===== src/rtl/bch_dec_arbiter.sv =====
// bch_dec_arbiter: shares one pipelined BCH(15,7) decoder between two requester channels.
//
// Codewords from channel 0/1 are arbitrated round-robin, issued at most one per cycle
// into the decoder through the registered dec_codeword. A {valid, id} tag pipeline,
// one stage longer than the decoder latency, follows each word. The tag that reaches
// the last stage routes the decoder result to the channel that issued it.
//
// Ports:
//   clk, rst (synchronous, active-low), enable (0 blocks new grants, in-flight drain)
//   req0_valid/req0_ready/req0_codeword, req1_valid/req1_ready/req1_codeword
//   dec_codeword (to decoder), dec_corrected/dec_error_flag (from decoder)
//   rsp0_valid/rsp0_data/rsp0_error, rsp1_valid/rsp1_data/rsp1_error (no backpressure)
//   busy (any word in flight or response strobe pending)
//
// Optional feature, macro BCH_ARB_STATS_EN: adds stat_clr input plus saturating 16-bit
// stat_words (responses emitted) and stat_errors (responses with error=1) counters.

module bch_dec_arbiter #(
    parameter int unsigned DEC_LATENCY = 3
) (
    input  logic        clk,
    input  logic        rst,
    input  logic        enable,
    input  logic        req0_valid,
    output logic        req0_ready,
    input  logic [14:0] req0_codeword,
    input  logic        req1_valid,
    output logic        req1_ready,
    input  logic [14:0] req1_codeword,
    output logic [14:0] dec_codeword,
    input  logic [14:0] dec_corrected,
    input  logic        dec_error_flag,
    output logic        rsp0_valid,
    output logic [14:0] rsp0_data,
    output logic        rsp0_error,
    output logic        rsp1_valid,
    output logic [14:0] rsp1_data,
    output logic        rsp1_error,
`ifdef BCH_ARB_STATS_EN
    input  logic        stat_clr,
    output logic [15:0] stat_words,
    output logic [15:0] stat_errors,
`endif
    output logic        busy
);

    localparam int unsigned Stages = DEC_LATENCY + 1;

    logic              last_grant;
    logic              grant;
    logic              xfer;
    logic [Stages-1:0] tag_valid;
    logic [Stages-1:0] tag_id;
    logic              out_valid;
    logic              out_id;

    // A lone requester always wins; under contention the channel that did not win last.
    // With nobody requesting, grant points at the next channel in rotation.
    always_comb begin
        grant = ~last_grant;
        if (req0_valid && !req1_valid) begin
            grant = 1'b0;
        end else if (req1_valid && !req0_valid) begin
            grant = 1'b1;
        end
    end

    assign req0_ready = rst && enable && !grant;
    assign req1_ready = rst && enable && grant;
    assign xfer       = (req0_valid && req0_ready) || (req1_valid && req1_ready);

    assign out_valid  = tag_valid[Stages-1];
    assign out_id     = tag_id[Stages-1];

    // Issue side and tag pipeline; the pipeline never stalls.
    always_ff @(posedge clk) begin
        if (!rst) begin
            last_grant   <= 1'b1;
            dec_codeword <= '0;
            tag_valid    <= '0;
            tag_id       <= '0;
        end else begin
            for (int i = 1; i < int'(Stages); i++) begin
                tag_valid[i] <= tag_valid[i-1];
                tag_id[i]    <= tag_id[i-1];
            end
            tag_valid[0] <= xfer;
            tag_id[0]    <= grant;
            if (xfer) begin
                dec_codeword <= grant ? req1_codeword : req0_codeword;
                last_grant   <= grant;
            end
        end
    end

    // Response side: decoder output is aligned with the last tag stage.
    always_ff @(posedge clk) begin
        if (!rst) begin
            rsp0_valid <= 1'b0;
            rsp0_data  <= '0;
            rsp0_error <= 1'b0;
            rsp1_valid <= 1'b0;
            rsp1_data  <= '0;
            rsp1_error <= 1'b0;
        end else begin
            rsp0_valid <= out_valid && !out_id;
            rsp1_valid <= out_valid && out_id;
            if (out_valid && !out_id) begin
                rsp0_data  <= dec_corrected;
                rsp0_error <= dec_error_flag;
            end
            if (out_valid && out_id) begin
                rsp1_data  <= dec_corrected;
                rsp1_error <= dec_error_flag;
            end
        end
    end

    assign busy = (|tag_valid) || rsp0_valid || rsp1_valid;

`ifdef BCH_ARB_STATS_EN
    // Counters advance on the edge that raises a response strobe; clear beats increment.
    always_ff @(posedge clk) begin
        if (!rst || stat_clr) begin
            stat_words  <= '0;
            stat_errors <= '0;
        end else if (out_valid) begin
            if (stat_words != 16'hFFFF) begin
                stat_words <= stat_words + 16'd1;
            end
            if (dec_error_flag && (stat_errors != 16'hFFFF)) begin
                stat_errors <= stat_errors + 16'd1;
            end
        end
    end
`endif

endmodule

===== config.mk =====
export PLATFORM = ihp-sg13g2
export DESIGN_NAME = bch_dec_arbiter
export DESIGN_NICKNAME = d
export VERILOG_FILES = /design/src/rtl/bch_dec_arbiter.sv
export SDC_FILE = /design/constraint.sdc
export NUM_CORES = 1
export LEC_CHECK = 0
export BUFFER_PORTS_ARGS = -buffer_cell sg13g2_buf_2
export CAP_MARGIN = 20
export CORE_UTILIZATION = 42
export CTS_BUF_LIST = sg13g2_buf_4
export CTS_CLUSTER_SIZE = 5
export DETAILED_ROUTE_END_ITERATION = 8
export PLACE_DENSITY = 0.69
export REMOVE_ABC_BUFFERS = 1
export SKIP_CTS_REPAIR_TIMING = 1
export SLEW_MARGIN = 20
export SYNTH_ARGS = -nofsm -noshare
export SYNTH_HDL_FRONTEND = slang
export SYNTH_SLANG_ARGS = --single-unit

===== constraint.sdc =====
create_clock -name clk -period 1.3 [get_ports clk]
set_clock_uncertainty 0.2 [all_clocks]
set_input_delay 0.26 -clock clk [delete_from_list [all_inputs] [get_ports clk]]
set_output_delay 0.26 -clock clk [all_outputs]
set_load 0.05 [all_outputs]

===== ihp-sg13g2_excerpts/config.mk =====
# Excerpt of ihp-sg13g2/config.mk
# The design's config.mk overrides what is set with ?=.
export DONT_USE_CELLS += \
sg13g2_lgcp_1 \
sg13g2_sighold \
sg13g2_slgcp_1 \
sg13g2_dfrbp_2
export IO_PLACER_V ?= Metal2
export IO_PLACER_H ?= Metal3
export MIN_ROUTING_LAYER    ?= Metal2
export MAX_ROUTING_LAYER    ?= Metal5

===== ihp-sg13g2_excerpts/tech.lef =====
# Excerpt of ihp-sg13g2/lef/sg13g2_tech.lef
LAYER Metal1
  TYPE ROUTING ;
  DIRECTION HORIZONTAL ;
  PITCH 0.42 ;
  WIDTH 0.16 ;
END Metal1
LAYER Metal2
  TYPE ROUTING ;
  DIRECTION VERTICAL ;
  PITCH 0.48 ;
  WIDTH 0.20 ;
END Metal2
LAYER Metal3
  TYPE ROUTING ;
  DIRECTION HORIZONTAL ;
  PITCH 0.42 ;
  WIDTH 0.20 ;
END Metal3
LAYER Metal4
  TYPE ROUTING ;
  DIRECTION VERTICAL ;
  PITCH 0.48 ;
  WIDTH 0.20 ;
END Metal4
LAYER Metal5
  TYPE ROUTING ;
  DIRECTION HORIZONTAL ;
  PITCH 0.42 ;
  WIDTH 0.20 ;
END Metal5
# Excerpt of ihp-sg13g2/lef/sg13g2_stdcell.lef
SITE CoreSite
  CLASS CORE ;
  SIZE 0.48 BY 3.78 ;
END CoreSite

===== ihp-sg13g2_excerpts/setRC.tcl =====
# Excerpt of ihp-sg13g2/setRC.tcl
# kohm/um and pF/um, for estimates until the routed wires are extracted.
set_layer_rc -layer Metal2 -resistance 2.53519E-03 -capacitance 1.69121E-04
set_layer_rc -layer Metal3 -resistance 1.54329E-03 -capacitance 1.82832E-04
set_layer_rc -layer Metal4 -resistance 6.31424E-04 -capacitance 1.66454E-04
set_layer_rc -layer Metal5 -resistance 6.84051E-04 -capacitance 8.57431E-05
set_wire_rc -signal -resistance 2.07259E-03 -capacitance 1.73072E-04
set_wire_rc -clock -resistance 2.48603E-03 -capacitance 1.44812E-04

===== ihp-sg13g2_excerpts/cells.lib =====
/* An excerpt, not the whole library; the values are those that the flow read. Cells: for some kinds
   of gate, the type with the most instances after synthesis of the first run. Some cells of the
   worst setup path after layout of the first run are included. Some of that path's arcs have their
   delay table, with only the index points near the path's slews and loads. Other cells, attributes
   and tables are omitted. */
/* ihp-sg13g2/lib/sg13g2_stdcell_typ_1p20V_25C.lib */
library (sg13g2_stdcell_typ_1p20V_25C) {
  delay_model : table_lookup;
  capacitive_load_unit (1,pf);
  leakage_power_unit : "1pW";
  time_unit : "1ns";
  voltage_unit : "1V";
  input_threshold_pct_fall : 50;
  input_threshold_pct_rise : 50;
  nom_temperature : 25;
  nom_voltage : 1.2;
  output_threshold_pct_fall : 50;
  output_threshold_pct_rise : 50;
  slew_lower_threshold_pct_fall : 20;
  slew_lower_threshold_pct_rise : 20;
  slew_upper_threshold_pct_fall : 80;
  slew_upper_threshold_pct_rise : 80;
  operating_conditions (sg13g2_stdcell_typ_1p20V_25C) {
    process : 1;
    temperature : 25;
    voltage : 1.2;
  }
  lu_table_template (TIMING_DELAY_7x7ds1) {
    variable_1 : input_net_transition;
    variable_2 : total_output_net_capacitance;
  }
  cell (sg13g2_and2_1) {
    area : 9.072;
    cell_leakage_power : 137.61;
    pin (X) {
      direction : "output";
      function : "(A*B)";
      max_capacitance : 0.3;
    }
    pin (A) {
      direction : "input";
      capacitance : 0.00254256;
    }
    pin (B) {
      direction : "input";
      capacitance : 0.00253612;
    }
  }
  cell (sg13g2_buf_8) {
    area : 23.5872;
    pin (X) {
      direction : "output";
      function : "A";
      max_capacitance : 2.4;
      timing () {
        related_pin : "A";
        timing_sense : positive_unate;
        timing_type : combinational;
        cell_fall (TIMING_DELAY_7x7ds1) {
          index_1 ("0.0186, 0.0966");
          index_2 ("0.001, 0.1872");
          values ( \
            "0.0630408, 0.128584", \
            "0.100198, 0.166951" \
          );
        }
      }
    }
    pin (A) {
      direction : "input";
      capacitance : 0.00856578;
    }
  }
  cell (sg13g2_dfrbpq_1) {
    area : 48.9888;
    cell_leakage_power : 510.516;
    pin (Q) {
      direction : "output";
      function : "IQ";
      max_capacitance : 0.3;
    }
    pin (CLK) {
      direction : "input";
      capacitance : 0.00276968;
    }
    pin (D) {
      direction : "input";
      capacitance : 0.00141962;
    }
    pin (RESET_B) {
      direction : "input";
      capacitance : 0.00508666;
    }
    ff (IQ,IQN) {
      clear : "RESET_B'";
      clocked_on : "CLK";
      next_state : "D";
    }
  }
  cell (sg13g2_dfrbpq_2) {
    area : 50.8032;
    pin (Q) {
      direction : "output";
      function : "IQ";
      max_capacitance : 0.6;
      timing () {
        related_pin : "CLK";
        timing_sense : non_unate;
        timing_type : rising_edge;
        cell_fall (TIMING_DELAY_7x7ds1) {
          index_1 ("0.0186, 0.0966");
          index_2 ("0.001, 0.0468");
          values ( \
            "0.166796, 0.229169", \
            "0.204373, 0.266674" \
          );
        }
      }
    }
    pin (CLK) {
      direction : "input";
      capacitance : 0.00277906;
    }
    pin (D) {
      direction : "input";
      capacitance : 0.00142328;
    }
    pin (RESET_B) {
      direction : "input";
      capacitance : 0.00513072;
    }
    ff (IQ,IQN) {
      clear : "RESET_B'";
      clocked_on : "CLK";
      next_state : "D";
    }
  }
  cell (sg13g2_nand2_2) {
    area : 10.8864;
    pin (Y) {
      direction : "output";
      function : "!(A*B)";
      max_capacitance : 0.6;
      timing () {
        related_pin : "A";
        timing_sense : negative_unate;
        timing_type : combinational;
        cell_fall (TIMING_DELAY_7x7ds1) {
          index_1 ("0.0966, 0.174");
          index_2 ("0.001, 0.0468");
          values ( \
            "0.0486642, 0.169885", \
            "0.0604594, 0.205843" \
          );
        }
      }
    }
    pin (A) {
      direction : "input";
      capacitance : 0.00559162;
    }
    pin (B) {
      direction : "input";
      capacitance : 0.00571313;
    }
  }
  cell (sg13g2_nand3_1) {
    area : 9.072;
    cell_leakage_power : 87.1848;
    pin (Y) {
      direction : "output";
      function : "!(A*B*C)";
      max_capacitance : 0.3;
    }
    pin (A) {
      direction : "input";
      capacitance : 0.00287977;
    }
    pin (B) {
      direction : "input";
      capacitance : 0.00300949;
    }
    pin (C) {
      direction : "input";
      capacitance : 0.00297917;
    }
  }
  cell (sg13g2_nor4_2) {
    area : 21.7728;
    pin (Y) {
      direction : "output";
      function : "!(A+B+C+D)";
      max_capacitance : 0.6;
      timing () {
        related_pin : "A";
        timing_sense : negative_unate;
        timing_type : combinational;
        cell_rise (TIMING_DELAY_7x7ds1) {
          index_1 ("0.0186, 0.0966, 0.174");
          index_2 ("0.001, 0.0468");
          values ( \
            "0.111204, 0.386114", \
            "0.13666, 0.41212", \
            "0.153314, 0.431654" \
          );
        }
      }
    }
    pin (A) {
      direction : "input";
      capacitance : 0.00575888;
    }
    pin (B) {
      direction : "input";
      capacitance : 0.00571716;
    }
    pin (C) {
      direction : "input";
      capacitance : 0.00567206;
    }
    pin (D) {
      direction : "input";
      capacitance : 0.00553397;
    }
  }
}

## Use of the excerpt's cells after synthesis of the first run

Cells by type:

| library cell | count | area (sq um) |
|---|---|---|
| nand3_1 | 76 | 689.5 |
| dfrbpq_1 | 58 | 2841.4 |
| and2_1 | 22 | 199.6 |
| buf_8 | 7 | 165.1 |
| nand2_2 | 2 | 21.8 |
| other types (19) | 82 | 894.5 |
| total | 247 | 4811.8 |

## Slew, load and delay along the final worst setup path of the first run

With extracted wires. A load is pins plus wire; the timer also models wire resistance, so a delay can differ from the table's value at that load.

- Path type: reg-to-output
- Clock arrival at the launching flip-flop: 0.2700 ns

Arc by arc:

| library cell | pins | transitions | wire delay to the input (ns) | slew at the input (ns) | fanout | load (pF) | arc delay (ns) | arrival at the output (ns) |
|---|---|---|---|---|---|---|---|---|
| dfrbpq_2 | CLK -> Q | rise -> fall | 0.0000 | 0.0374 | 2 | 0.0098 | 0.1878 | 0.4577 |
| nor4_2 | A -> Y | fall -> rise | 0.0001 | 0.0288 | 1 | 0.0064 | 0.1471 | 0.6049 |
| nand2_2 | A -> Y | rise -> fall | 0.0000 | 0.1154 | 1 | 0.0099 | 0.0762 | 0.6812 |
| buf_8 | A -> X | fall -> fall | 0.0001 | 0.0557 | 1 | 0.0527 | 0.0987 | 0.7800 |

- Arrival: 0.7807 ns
- Required time: 0.8400 ns
- Setup slack: 0.0593 ns

==> metrics.txt, run 1 <==
Synth top area share=between 50 and 60%; Core Region=10900 um2; Hold Fails Final Rpt=1; Leakage Power=about 280 nW; Sinks on Clock Net=58; Power Density=approximately 530 nW/um2; Metal3 global-route usage=between 10% and 20%; clk slew on worst S/H paths=0.04 ns; final worst path period share=95.4%; Detail Placement HPWL=8300 um; final net count=532; number of diodes=0; initial antenna violation count=0; first-pass GRT wire length=15600 um; Slew Viols, Final=0; top post-synthesis cells by area=dfrbpq_1 (59%), nand3_1 (14%), mux2_1 (6.0%), and2_1 (4.1%), buf_8 (3.4%); GR Util Metal2=15.3%; Tmin final=1.24 ns; GP Congestion=0.570; multi-input logic area=around 1600 um2; worst hold-check path type=input port to register; port bufs=102; post-synth top area cell=dfrbpq_1; fillers=547; Peak Freq=a little over 800 MHz; largest net degree at the start of global routing=17; CP cell instances=nor4_2, nand2_2, buf_8; global route overflow=0; GR peak layer=Metal2; CTS root buffer=buf_4; Mapped Area=4810 um2; Worst setup SP type=register; Vias/cell=4.98; CTS tree=done; WHS Path Cells=3; Starting Density=44.2%; Max clock buf depth=2; Worst VDD drop=10.5 mV; RSZ-0062 raised after global routing=yes; H-tree depth=4; drt pass-1 iters=4; Rows=27; Routed WL=about 11000 um; count of yosys warnings during synthesis=1; die area=~20000 um2; Synth Register Bits=58; TritonCTS Buffers=17; setup violators final=0; critical path's largest stage delay=0.19 ns; max-cap violation count=0; Chip Width=about 140 um; post-synthesis sequential area ratio=59.0%; Tot GR Track Use=7.03%; Routed Antenna Nets=0; Syn Area/Cell=19.5 um2; IO Pins=between 100 and 150; Netlist cell types=24; DRC violations left=0; Fin Hold WS=-0.00479 ns; Metal4 GRT Util=0%; FF/Latch Area=2850 um2; number of global-route vias before repair=~2.5k; Max-slew headroom=92.8%; Tightest Pin Transition=0.181 ns; Placed Cells incl. Taps=415; critical path required time=0.84 ns; Mapped Cells=247; # Taps=0; Critical Path Slowest Stage Cell=dfrbpq_2; die height=142 um; DRT iter0 DRCs=around 120; status=complete, but fails checks; nature of the critical path endpoint=output pin; max-fanout violation count=1; crit-path max FO=2; post-route insts no fill=485; area delta synth->final=49.7%; clock latency on the worst-skew pair=0.27 ns; layout cell share with drive strength beyond 1=28.9%; failing checks=negative hold slack, max-fanout violations; WS Path Type=register to output pin; DR WL/cell=23.6 um; vias=roughly 2.4k; Worst Reg-to-Reg Cells=5; crit path DAT=slightly below 0.8 ns
==> per-layer routing <==
| layer | wire length, um | share of wire, % | vias to the layer above |
|---|---|---|---|
| Metal4 | 230 | 2.0 | 0 |
| Metal3 | 5480 | 48 | 42 |
| Metal1 | - | - | 1312 |
| Metal5 | 0 | 0 | - |
| Metal2 | 5740 | 50 | 1063 |
==> registers in the layout, indices dropped and copies added, names as in the netlist <==
| signal | count |
|---|---|
| rsp1_error | 1 |
| tag_id | 4 |
| tag_valid | 4 |
| rsp1_data | 15 |
| dec_codeword | 15 |
| last_grant | 1 |
| rsp0_error | 1 |
| rsp0_valid | 1 |
| rsp1_valid | 1 |
| rsp0_data | 15 |
==> cell usage in the layout (no fill, tap or decap) <==
master / n
a21o_1: 1
a21oi_1: 17
a21oi_2: 1
and2_1: 22
buf_1: 25
buf_2: 103
buf_4: 18
buf_8: 7
dfrbpq_1: 55
dfrbpq_2: 3
dlygate4sd3_1: 43
inv_1: 7
inv_4: 1
mux2_1: 16
nand2_1: 16
nand2_2: 3
nand2b_1: 1
nand2b_2: 1
nand3_1: 76
nor2_1: 5
nor2_2: 2
nor2b_1: 1
nor3_1: 1
nor4_2: 1
or2_1: 1
tiehi: 58
==> final timing paths <==
| kind | start | endpoint | slack, ns |
|---|---|---|---|
| worst min-delay path | req0_codeword[7] | dec_codeword[7] | -0.005 |
| worst max-delay path | rsp1_valid | busy | 0.06 |
| worst max register to register | tag_valid[3] | rsp1_data[6] | 0.11 |
| worst min register to register | tag_id[2] | tag_id[3] | 0.06 |
==> power by group <==
group,switching (mW),total (mW),internal (mW)
clock,0.418,0.905,0.487
combinational,0.234,0.436,0.202
sequential,0.0212,2.50,2.48
==> final cells by class <==
| cell class | instances | share of cell area (%) |
|---|---|---|
| clock buffer | 17 | 3.43 |
| inverter | 2 | 0.227 |
| sequential | 58 | 39.5 |
| tie | 58 | 5.85 |
| clock inverter | 6 | 0.454 |
| multi-input combinational | 165 | 22.8 |
| timing repair buffer | 179 | 27.7 |
==> logic make-up (layout without fill, tap and decap cells) <==
kind of cell | count (synthesis) | count (layout) | synth area share [%]
mux | 16 | 16 | 6.03
compound gates | 19 | 19 | 3.77
other cells | 1 | 58 | 0.151
buf+inv | 23 | 204 | 7.16
flops | 58 | 58 | 59.0
simple gates | 130 | 130 | 23.8
==> per-stage QoR <==
stage	TNS (ns)	util [%]	worst slack (ns)	power, mW	instance area (um2)
6_report	0	66.2	0.0593	3.85	7200
3_5_place_dp	-0.0113	56.3	-0.00723	2.87	6120
5_1_grt	-0.0231	66.2	-0.0185	3.99	7200
3_3_place_gp	0	56.3	0.0485	2.87	6120
4_1_cts	-0.110	58.8	-0.0843	3.78	6400
2_1_floorplan	-0.163	-	-0.143	2.70	4900
==> cells in the mapped netlist, drive strengths merged <==
master,instances
nand3,76
a21oi,18
and2,22
or2,1
nor4,1
buf,21
mux2,16
inv,2
nand2,19
dfrbpq,58
nor2,7
nor2b,1
a21o,1
tiehi,1
nor3,1
nand2b,2
==> worst max-delay path: cells and delay by family, from the launching register on <==
| kind | cells | cell delay (ns) |
|---|---|---|
| buf+inv | 1 | 0.10 |
| simple gates | 2 | 0.23 |
| flops | 1 | 0.19 |
Note: power is estimated with default switching activity, not from simulation.
==> run 2, diff against run 1 <==
--- a/config.mk
+++ b/config.mk
@@ -7,11 +7,11 @@
 export LEC_CHECK = 0
 export BUFFER_PORTS_ARGS = -buffer_cell sg13g2_buf_2
 export CAP_MARGIN = 20
-export CORE_UTILIZATION = 42
+export CORE_UTILIZATION = 52
 export CTS_BUF_LIST = sg13g2_buf_4
 export CTS_CLUSTER_SIZE = 5
 export DETAILED_ROUTE_END_ITERATION = 8
-export PLACE_DENSITY = 0.69
+export PLACE_DENSITY = 0.84
 export REMOVE_ABC_BUFFERS = 1
 export SKIP_CTS_REPAIR_TIMING = 1
 export SLEW_MARGIN = 20
==> metrics.txt, run 2 (synthesized netlist as in run 1, its figures left out) <==
crit path DAT=0.84 ns (+0.06 ns); Tightest Pin Transition=0.187 ns (+0.00540 ns); final setup margin=-0.00261 ns (-0.0619 ns); final net count=533 (+0.19%); WS Path Type=input port to output pin; multi-input logic area=1640 um2 (-0.22%); top flop regs=dec_codeword x15, rsp0_data x15, rsp1_data x15; DRC violations left=0 (unchanged); vias=2644 (+9.4%); max-cap violation count=0 (unchanged); drt pass-1 iters=4 (unchanged); wl on Metal2=6860 um (+19%); end-of-flow core utilization=79.7% (+13 points); IO Pins=103 (unchanged); Tot GR Track Use=8.63% (+1.6 points); Worst R2R Setup Slack=0.14 ns (+0.03 ns); clk slew on worst S/H paths=0.04 ns (about the same); Metal4 WL post-DR=692 um (+200%); initial antenna violation count=0 (unchanged); RSZ-0062 raised after global routing=yes; Detail Placement HPWL=8430 um (+1.6%); Metal3 WL=5630 um (+2.7%); TritonCTS Buffers=17 (unchanged); die area=17200 um2 (-15%); largest net degree at the start of global routing=17 (unchanged); Leakage Power=176 nW (-37%); first-pass GRT wire length=16300 um (+4.5%); nature of the critical path endpoint=output pin; Core Region=9030 um2 (-17%); Tmin final=1.30 ns (+0.0619 ns); most frequent cells in the layout=buf_2 (107), nand3_1 (76), tiehi (58); CTS root buffer=buf_4; H-tree depth=4 (unchanged); FF/Latch Area=2850 um2 (unchanged); crit-path max FO=3 (+1); worst hold-check path type=register to register; global route overflow=0 (unchanged); pre-CTS setup slack=0.0244 ns (+0.0317 ns); Tot Pwr=3.88 mW (+0.97%); status=complete, but fails checks; area delta synth->final=49.4%; Peak Freq=768 MHz (-4.7%); final worst path period share=100% (+4.8 points); top layer in use=Metal4; critical path required time=0.84 ns (about the same); Hold Fails Final Rpt=0 (-1); Routed Antenna Nets=0 (unchanged); Rows=25 (-7.4%); port bufs=102 (unchanged); die height=131 um (-7.6%); Max clock buf depth=2 (unchanged); Vias/cell=5.44 (+9.2%); DRT iter0 DRCs=162 (+33%); fillers=342 (-37%); Sinks on Clock Net=58 (unchanged); Power Density=540 nW/um2 (+1.1%); DR WL/cell=27.1 um (+15%); number of diodes=0 (unchanged); CTS tree=done; Starting Density=53.3% (+9.1 points); Worst VDD drop=6.77 mV (-36%); Worst setup SP type=input port; number of global-route vias before repair=2476 (-0.52%); # Taps=0 (unchanged); setup violators final=1 (+1); clock latency on the worst-skew pair=0.27 ns (about the same); most common cell after layout, fill and taps aside=buf_2; Routed WL=13200 um (+15%); Slew Viols, Final=0 (unchanged); max-fanout violation count=1 (unchanged); GP Congestion=0.577 (+1.3%); Max-slew headroom=92.5% (-0.22 points); Chip Width=131 um (-7.6%); failing checks=max-fanout violations, negative setup slack; layout cell share with drive strength beyond 1=28.8% (-0.059 points)
run 2: power by group:
part / total (mW) / switching (mW) / internal (mW)
clock network: 0.928 / 0.441 / 0.488
logic: 0.451 / 0.251 / 0.200
registers: 2.50 / 0.0211 / 2.48
total: 3.88 / 0.712 / 3.17
run 2: final timing paths:
check,start,endpoint,cells after the start
min reg2reg,tag_id[1],tag_id[2],1
max,req0_valid,req1_ready,5
min,tag_id[1],tag_id[2],1
max reg2reg,last_grant,dec_codeword[6],5
run 2: layout make-up:
type	instances	area share, %
inverter	2	0.227
clock buffer	17	3.43
timing repair buffer	180	27.7
sequential	58	39.6
multi-input combinational	165	22.8
tie	58	5.85
clock inverter	6	0.454
run 2: through the flow:
stage / TNS [ns] / hold WS, ns / std cells / area [um2]
floorplan: -0.163 / 0.0486 / 283 / 4900
global placement: 0 / 0.0527 / 417 / 6110
detailed placement: 0 / 0.0569 / 417 / 6110
CTS: -0.0135 / -0.0394 / 440 / 6390
global route: -0.0557 / 0.0773 / 486 / 7190
finish: -0.00261 / 0.0728 / 486 / 7190
run 2: worst max-delay path, stage by stage:
cell	delay (ns)
buf_2	0.07
nand2b_1	0.13
a21o_1	0.18
nor2_2	0.10
buf_8	0.11
run 2: layer usage:
metal | vias to the layer above | global-route usage, %
Metal5 | - | 0
Metal4 | 0 | 0.0274
Metal3 | 103 | 14.5
Metal2 | 1226 | 20.7
Metal1 | 1315 | -
